### src/rtl/sync_ram_burst_reader_pkg.sv
// Shared types and sizing helpers for the synchronous-RAM burst reader.
package sync_ram_pkg;

    typedef enum logic [1:0] {
        IDLE   = 2'd0,
        RUN    = 2'd1,
        FINISH = 2'd2
    } state_t;

    // Number of words addressable with the given address width.
    function automatic int depth_words(input int address_width);
        return 2 ** address_width;
    endfunction

    // Width of an occupancy counter that must hold 0..fifo_depth.
    function automatic int cnt_w(input int fifo_depth);
        return $clog2(fifo_depth) + 1;
    endfunction

    localparam int DEPTH_WORDS = depth_words(10);
    localparam int CNT_W       = cnt_w(4);

endpackage

### src/rtl/sync_ram_burst_reader_if.sv
// Valid/ready output stream of the burst reader.
interface sync_ram_burst_reader_if #(
    parameter int DATA_WIDTH = 8
);
    logic [DATA_WIDTH-1:0] m_data;
    logic                  m_valid;
    logic                  m_ready;

    modport master (output m_data, output m_valid, input m_ready);
    modport slave  (input m_data, input m_valid, output m_ready);
endinterface

### src/rtl/sync_ram_rd_fifo.sv
// Small register-based FIFO that absorbs RAM read latency and stream backpressure.
module sync_ram_rd_fifo
    import sync_ram_pkg::*;
#(
    parameter  int DATA_WIDTH = 8,
    parameter  int FIFO_DEPTH = 4,
    localparam int COUNT_W    = cnt_w(FIFO_DEPTH)
) (
    input  logic                  clk,
    input  logic                  rst,
    input  logic                  push,
    input  logic [DATA_WIDTH-1:0] push_data,
    input  logic                  pop,
    output logic [DATA_WIDTH-1:0] head_data,
    output logic [COUNT_W-1:0]    count,
    output logic                  empty
);
    localparam int PTR_W = $clog2(FIFO_DEPTH);

    logic [DATA_WIDTH-1:0] mem [FIFO_DEPTH];
    logic [PTR_W-1:0]      wr_ptr;
    logic [PTR_W-1:0]      rd_ptr;

    // NOTE: sequential state uses non-blocking assignments so every register samples pre-edge values.
    always_ff @(posedge clk) begin
        if (rst) begin
            wr_ptr <= '0;
            rd_ptr <= '0;
            count  <= '0;
        end else begin
            if (push) wr_ptr <= wr_ptr + PTR_W'(1);
            if (pop)  rd_ptr <= rd_ptr + PTR_W'(1);
            count <= count + COUNT_W'(push) - COUNT_W'(pop);
        end
    end

    // NOTE: storage is not reset; the pointers and count alone define which entries are valid.
    always_ff @(posedge clk) begin
        if (push) mem[wr_ptr] <= push_data;
    end

    assign head_data = mem[rd_ptr];
    assign empty     = (count == '0);

endmodule

### src/rtl/sync_ram_burst_reader.sv
// Burst read engine: issues consecutive RAM reads and streams the words out through a FIFO.
module sync_ram_burst_reader
    import sync_ram_pkg::*;
#(
    parameter int DATA_WIDTH    = 8,
    parameter int ADDRESS_WIDTH = 10,
    parameter int FIFO_DEPTH    = 4
) (
    input  logic                     clk,
    input  logic                     rst,
    input  logic                     start,
    input  logic [ADDRESS_WIDTH-1:0] base_addr,
    input  logic [ADDRESS_WIDTH:0]   length,
    output logic                     busy,
    output logic                     done,
    output logic [ADDRESS_WIDTH-1:0] ram_address_r,
    input  logic [DATA_WIDTH-1:0]    ram_data_out,
    sync_ram_burst_reader_if.master  m_if
);
    localparam int COUNT_W = cnt_w(FIFO_DEPTH);
    localparam int LEN_W   = ADDRESS_WIDTH + 1;

    state_t                   state, state_next;
    logic [ADDRESS_WIDTH-1:0] issue_addr, issue_addr_next;
    logic [LEN_W-1:0]         issue_left, issue_left_next;
    logic [LEN_W-1:0]         beats_left, beats_left_next;
    logic [1:0]               inflight, inflight_next;
    logic [COUNT_W-1:0]       fifo_count, fifo_count_next;
    logic                     issue_q, issue_next;
    logic                     push_q;
    logic                     pop;
    logic                     fifo_empty;
    logic [DATA_WIDTH-1:0]    head_data;

    sync_ram_rd_fifo #(
        .DATA_WIDTH(DATA_WIDTH),
        .FIFO_DEPTH(FIFO_DEPTH)
    ) u_fifo (
        .clk      (clk),
        .rst      (rst),
        .push     (push_q),
        .push_data(ram_data_out),
        .pop      (pop),
        .head_data(head_data),
        .count    (fifo_count),
        .empty    (fifo_empty)
    );

    always_ff @(posedge clk) begin
        if (rst) state <= IDLE;
        else     state <= state_next;
    end

    // NOTE: every always_comb output gets a default first so no path can infer a latch.
    always_comb begin
        state_next = state;
        case (state)
            IDLE:    if (start) state_next = (length == '0) ? FINISH : RUN;
            RUN:     if (pop && beats_left == LEN_W'(1)) state_next = FINISH;
            FINISH:  state_next = IDLE;
            default: state_next = IDLE;
        endcase
    end

    always_comb begin
        busy         = (state != IDLE);
        done         = (state == FINISH);
        pop          = !fifo_empty && m_if.m_ready;
        m_if.m_valid = !fifo_empty;
        m_if.m_data  = head_data;
    end

    // The issue decision for the next cycle is made from next-cycle counts so that
    // ram_address_r can be a plain register that already holds the address when the read happens.
    always_comb begin
        issue_addr_next = issue_addr;
        issue_left_next = issue_left;
        beats_left_next = beats_left;
        if (state == IDLE && start) begin
            issue_addr_next = base_addr;
            issue_left_next = length;
            beats_left_next = length;
        end else begin
            if (issue_q) begin
                issue_addr_next = issue_addr + ADDRESS_WIDTH'(1);
                issue_left_next = issue_left - LEN_W'(1);
            end
            if (pop) beats_left_next = beats_left - LEN_W'(1);
        end
        fifo_count_next = fifo_count + COUNT_W'(push_q) - COUNT_W'(pop);
        inflight_next   = inflight + 2'(issue_q) - 2'(push_q);
        issue_next      = (state_next == RUN) && (issue_left_next != '0) &&
                          (int'(fifo_count_next) + int'(inflight_next) < FIFO_DEPTH);
    end

    always_ff @(posedge clk) begin
        if (rst) begin
            issue_addr    <= '0;
            issue_left    <= '0;
            beats_left    <= '0;
            inflight      <= '0;
            issue_q       <= 1'b0;
            push_q        <= 1'b0;
            ram_address_r <= '0;
        end else begin
            issue_addr <= issue_addr_next;
            issue_left <= issue_left_next;
            beats_left <= beats_left_next;
            inflight   <= inflight_next;
            issue_q    <= issue_next;
            // RAM data for the address issued this cycle arrives next cycle and is pushed then.
            push_q     <= issue_q;
            if (issue_next) ram_address_r <= issue_addr_next;
        end
    end

endmodule

### src/flat_wrapper.sv
// flat-port wrapper written by rule: the top's interface ports become plain ports
module sync_ram_burst_reader_flat import sync_ram_pkg::*;
#(
    parameter int DATA_WIDTH    = 8,
    parameter int ADDRESS_WIDTH = 10,
    parameter int FIFO_DEPTH    = 4
)
  (clk, rst, start, base_addr, length, busy, done, ram_address_r, ram_data_out, m_if_m_data, m_if_m_valid, m_if_m_ready);
  sync_ram_burst_reader_if #(.DATA_WIDTH(DATA_WIDTH)) m_if_i ();
  input  logic clk;
  input  logic rst;
  input  logic start;
  input  logic [ADDRESS_WIDTH-1:0] base_addr;
  input  logic [ADDRESS_WIDTH:0] length;
  output logic busy;
  output logic done;
  output logic [ADDRESS_WIDTH-1:0] ram_address_r;
  input  logic [DATA_WIDTH-1:0] ram_data_out;
  output wire logic [$bits(m_if_i.m_data)-1:0] m_if_m_data;
  output wire logic [$bits(m_if_i.m_valid)-1:0] m_if_m_valid;
  input wire logic [$bits(m_if_i.m_ready)-1:0] m_if_m_ready;
  assign m_if_m_data = m_if_i.m_data;
  assign m_if_m_valid = m_if_i.m_valid;
  assign m_if_i.m_ready = m_if_m_ready;
  sync_ram_burst_reader #(.DATA_WIDTH(DATA_WIDTH), .ADDRESS_WIDTH(ADDRESS_WIDTH), .FIFO_DEPTH(FIFO_DEPTH)) u_core (.clk(clk), .rst(rst), .start(start), .base_addr(base_addr), .length(length), .busy(busy), .done(done), .ram_address_r(ram_address_r), .ram_data_out(ram_data_out), .m_if(m_if_i));
endmodule
### config.mk
export PLATFORM = ihp-sg13g2
export DESIGN_NAME = sync_ram_burst_reader_flat
export DESIGN_NICKNAME = d
export VERILOG_FILES = /design/src/rtl/sync_ram_burst_reader_pkg.sv /design/src/rtl/sync_ram_burst_reader_if.sv /design/src/rtl/sync_ram_rd_fifo.sv /design/src/rtl/sync_ram_burst_reader.sv /design/src/flat_wrapper.sv
export SDC_FILE = /design/constraint.sdc
export NUM_CORES = 1
export LEC_CHECK = 0
export BUFFER_PORTS_ARGS = -buffer_cell sg13g2_buf_4
export CORE_MARGIN = 20
export CORE_UTILIZATION = 53
export CTS_CLUSTER_DIAMETER = 40
export CTS_CLUSTER_SIZE = 8
export DETAILED_ROUTE_END_ITERATION = 7
export PLACE_DENSITY = 0.85
export SETUP_SLACK_MARGIN = 0.05
export SLEW_MARGIN = 5
export SYNTH_ARGS = -nofsm -noshare
export SYNTH_HDL_FRONTEND = slang
export SYNTH_HIERARCHICAL = 1
export SYNTH_SLANG_ARGS = --single-unit
### constraint.sdc
create_clock -name clk -period 1.69 [get_ports clk]
set_clock_uncertainty 0.2 [all_clocks]
set_input_delay 0.169 -clock clk [delete_from_list [all_inputs] [get_ports clk]]
set_output_delay 0.169 -clock clk [all_outputs]
set_load 0.01 [all_outputs]
==> impl_metrics.py <==
metrics = {
    "layout": {
        "final_common_cell": "tiehi",
        "area_growth_pct": 34.2,
        "drive_above_1_share": 0.152,
        "nets": 686,
        "n_antenna_cell": 0,
        "fin_area_mm2": 0.0109,
        "layout_common_cells": "tiehi (89), dfrbpq_1 (87), buf_1 (60), buf_4 (55), mux2_1 (46)",
    },
    "detailed_routing": {
        "num_vias": 3634,
        "ant_nets": 0,
        "firstDrtPassIters": 4,
        "wl_per_cell_um": 23.1,
        "drt-initial-drc-count": 290,
        "route.detailed.drc": 0,
        "vias_per_cell": 5.52,
        "routed_wl_mm": 15.2,
    },
    "floorplanning": {
        "coreArea_mm2": 0.0150,
        "die-width_um": 164,
        "ios": 54,
        "dieArea_mm2": 0.0269,
        "die_y_um": 164,
        "rows": 32,
        "taps": 0,
        "start_util": 0.544,
    },
    "sta": {
        "max_slew.worst_pin.slew_ps": 274,
        "finalCritPeriodShare": 1.10,
        "period_minus_slack_ps": 1870,
        "finalSetupViolations": 11,
        "final.setup.tns_ps": -1790,
        "layout_setup_ws_ps": -177,
        "max_freq_mhz": 536,
        "drv_fanout": 1,
        "rsz0062_at_grt": "yes",
        "hold_viol_final": 0,
        "report.final.slew_viol_count": 0,
        "relSlewSlack": 0.891,
    },
    "global_routing": {
        "grt_max_degree": 17,
        "overflow": 0,
        "antenna_found_initial": 0,
        "gr-usage-all-layers": 0.0776,
        "first_global_vias": 3692,
        "grt_pass1_wl_mm": 23.5,
    },
    "critical_path": {
        "worst_setup_path_start_kind": "flip-flop",
        "cp.arrival_ps": 1890,
        "path_max_fanout": 8,
        "worst_setup_path_end_kind": "flip-flop",
        "required_ps": 1710,
        "ff2ff_path_depth": 8,
        "critical_path_class": "reg2reg",
    },
    "placed_design": {
        "placed_area_mm2": 0.00980,
        "hpwlAfterDp_mm": 11.1,
        "port_buffers": 53,
        "place.gp.congestion": 0.519,
    },
    "logic_synthesis": {
        "yosysSeqAreaShare": 0.535,
        "synth_area_per_cell_um2": 19.8,
        "yosys_warnings": 5,
        "ys_ff_latch": 89,
        "synth_cell_types": 36,
        "syn_inst": 412,
        "netlist_area_mm2": 0.00816,
    },
    "clock_tree": {
        "clock-sinks": 89,
        "tritoncts": "done",
        "cts_max_level": 4,
        "cts_buffer_depth": 2,
        "insertion_delay_ps": 340,
        "root_buffer": "buf_4",
        "cts.clk_slew.worst_paths_ps": 30,
        "cts_buffers": 17,
    },
    "power": {
        "powerDensity_mw_per_mm2": 649,
        "ir_worst_vdd_v": 0.0102,
        "leakagePower_nw": 341,
    },
    "worst_hold_path": {
        "hold_depth": 6,
        "hp-class": "in2reg",
    },
    "run_status": {
        "status": "finished, violations left",
        "failed_checks": "max-fanout violations, negative setup slack",
    },
    "run": {
        "max_cap_violations": 0,
    },
}
## metrics by stage
step                      hold WS (ps)  total power [W]  setup slack [ps]  cells   util
after floorplan                   98.2          0.00500              -121    499      -
after global placement             109          0.00560             -98.3    592  0.654
after detailed placement           111          0.00569              -152    592  0.654
after CTS                         23.4          0.00701              -146    649  0.719
after global routing               118          0.00741              -273    658  0.731
final                             99.6          0.00710              -177    658  0.731
## power breakdown
group          total [W]  internal (W)  switching [W]
Combinational    0.00209       0.00126       0.000830
Sequential       0.00377       0.00353       0.000244
Clock            0.00124      0.000726       0.000517
## registers in the layout (all words and copies together), names as in the netlist, 2 cells and up, named ones only
signal / count
u_core/inflight: 2
u_core/state: 2
u_core/u_fifo/rd_ptr: 2
u_core/ram_address_r: 10
u_core/issue_left: 11
u_core/u_fifo/count: 3
u_core/u_fifo/mem: 32
u_core/beats_left: 11
u_core/u_fifo/wr_ptr: 2
u_core/issue_addr: 10
## worst max-delay path, stage by stage, from the launching register on
cell	delay, ps
dfrbpq_1	170
or4_1	220
or4_1	240
nor3_2	100
xor2_1	150
a21oi_2	80
a221oi_1	210
buf_4	200
mux2_1	170
## layout make-up
| type | count | area (um^2) |
|---|---|---|
| tie cells | 89 | 646 |
| flip-flops and latches | 89 | 4360 |
| inverters | 9 | 61.7 |
| multi-input cells | 290 | 3550 |
| fillers | 607 | 4030 |
| clock inverters | 7 | 38.1 |
| clock buffers | 17 | 392 |
| repair buffers | 157 | 1890 |
## path summary, 6_finish.rpt
path	start	to	slack, ps
max	u_core/issue_left[4]	u_core/ram_address_r[0]	-180
min	m_if_m_ready	u_core/beats_left[0]	100
min reg2reg	u_core/u_fifo/mem[2][2]	u_core/u_fifo/mem[2][2]	120
max reg2reg	u_core/issue_left[4]	u_core/ram_address_r[0]	-180
## synthesized netlist by cell type
cell type	count	area share
and2_1	7	0.0078
nor3_1	18	0.020
nand2b_1	7	0.0078
dfrbpq_1	89	0.53
and3_1	1	0.0016
and4_1	4	0.0071
mux4_1	8	0.037
nand3b_1	2	0.0031
xnor2_1	19	0.034
xor2_1	18	0.032
buf_2	1	0.0011
mux2_1	46	0.10
nor4_1	5	0.0067
a21oi_1	25	0.028
tiehi	2	0.0018
nand2b_2	1	0.0018
o21ai_1	26	0.029
buf_16	1	0.0056
nor2_2	1	0.0013
nor2_1	43	0.038
or4_1	4	0.0071
buf_4	1	0.0018
a22oi_1	2	0.0027
buf_1	18	0.016
nand2_1	10	0.0089
a221oi_1	1	0.0018
or3_1	1	0.0016
nor2b_1	21	0.023
buf_8	1	0.0029
or2_1	2	0.0022
nand4_1	3	0.0040
inv_1	8	0.0053
nand3_1	11	0.012
inv_8	1	0.0022
a21o_1	2	0.0031
nor3_2	2	0.0040
## cells by family (layout without fill, tap and decap cells)
kind of cell | count (synthesis) | in the layout | share of synthesized area
AOI/OAI and AO/OA | 56 | 56 | 0.0643
xor gates and xnor gates | 37 | 37 | 0.0659
buffers and inverters | 31 | 190 | 0.0349
DFF | 89 | 89 | 0.535
muxes | 54 | 54 | 0.140
other | 2 | 89 | 0.00178
and+or+nand+nor | 143 | 143 | 0.159
## metal layers
layer / vias to the layer above / wire length (um) / global-route usage
Metal3: 116 / 5830 / 0.105
Metal2: 1606 / 8710 / 0.218
Metal1: 1912 / - / -
Metal4: 0 / 667 / 0.00120
Metal5: - / 0 / 0
## what timing repair did
| action | in CTS | in global routing |
|---|---|---|
| hold buffers | 31 | 1 |
| resized for setup | 3 | 21 |
| endpoints found under the hold margin | 78 | 3 |
| setup buffers | 2 | 8 |
| gates cloned | 0 | 0 |
| setup endpoints to repair | 14 | 25 |
| pin swaps | 1 | 4 |
Power figures use the tool's default switching activity.
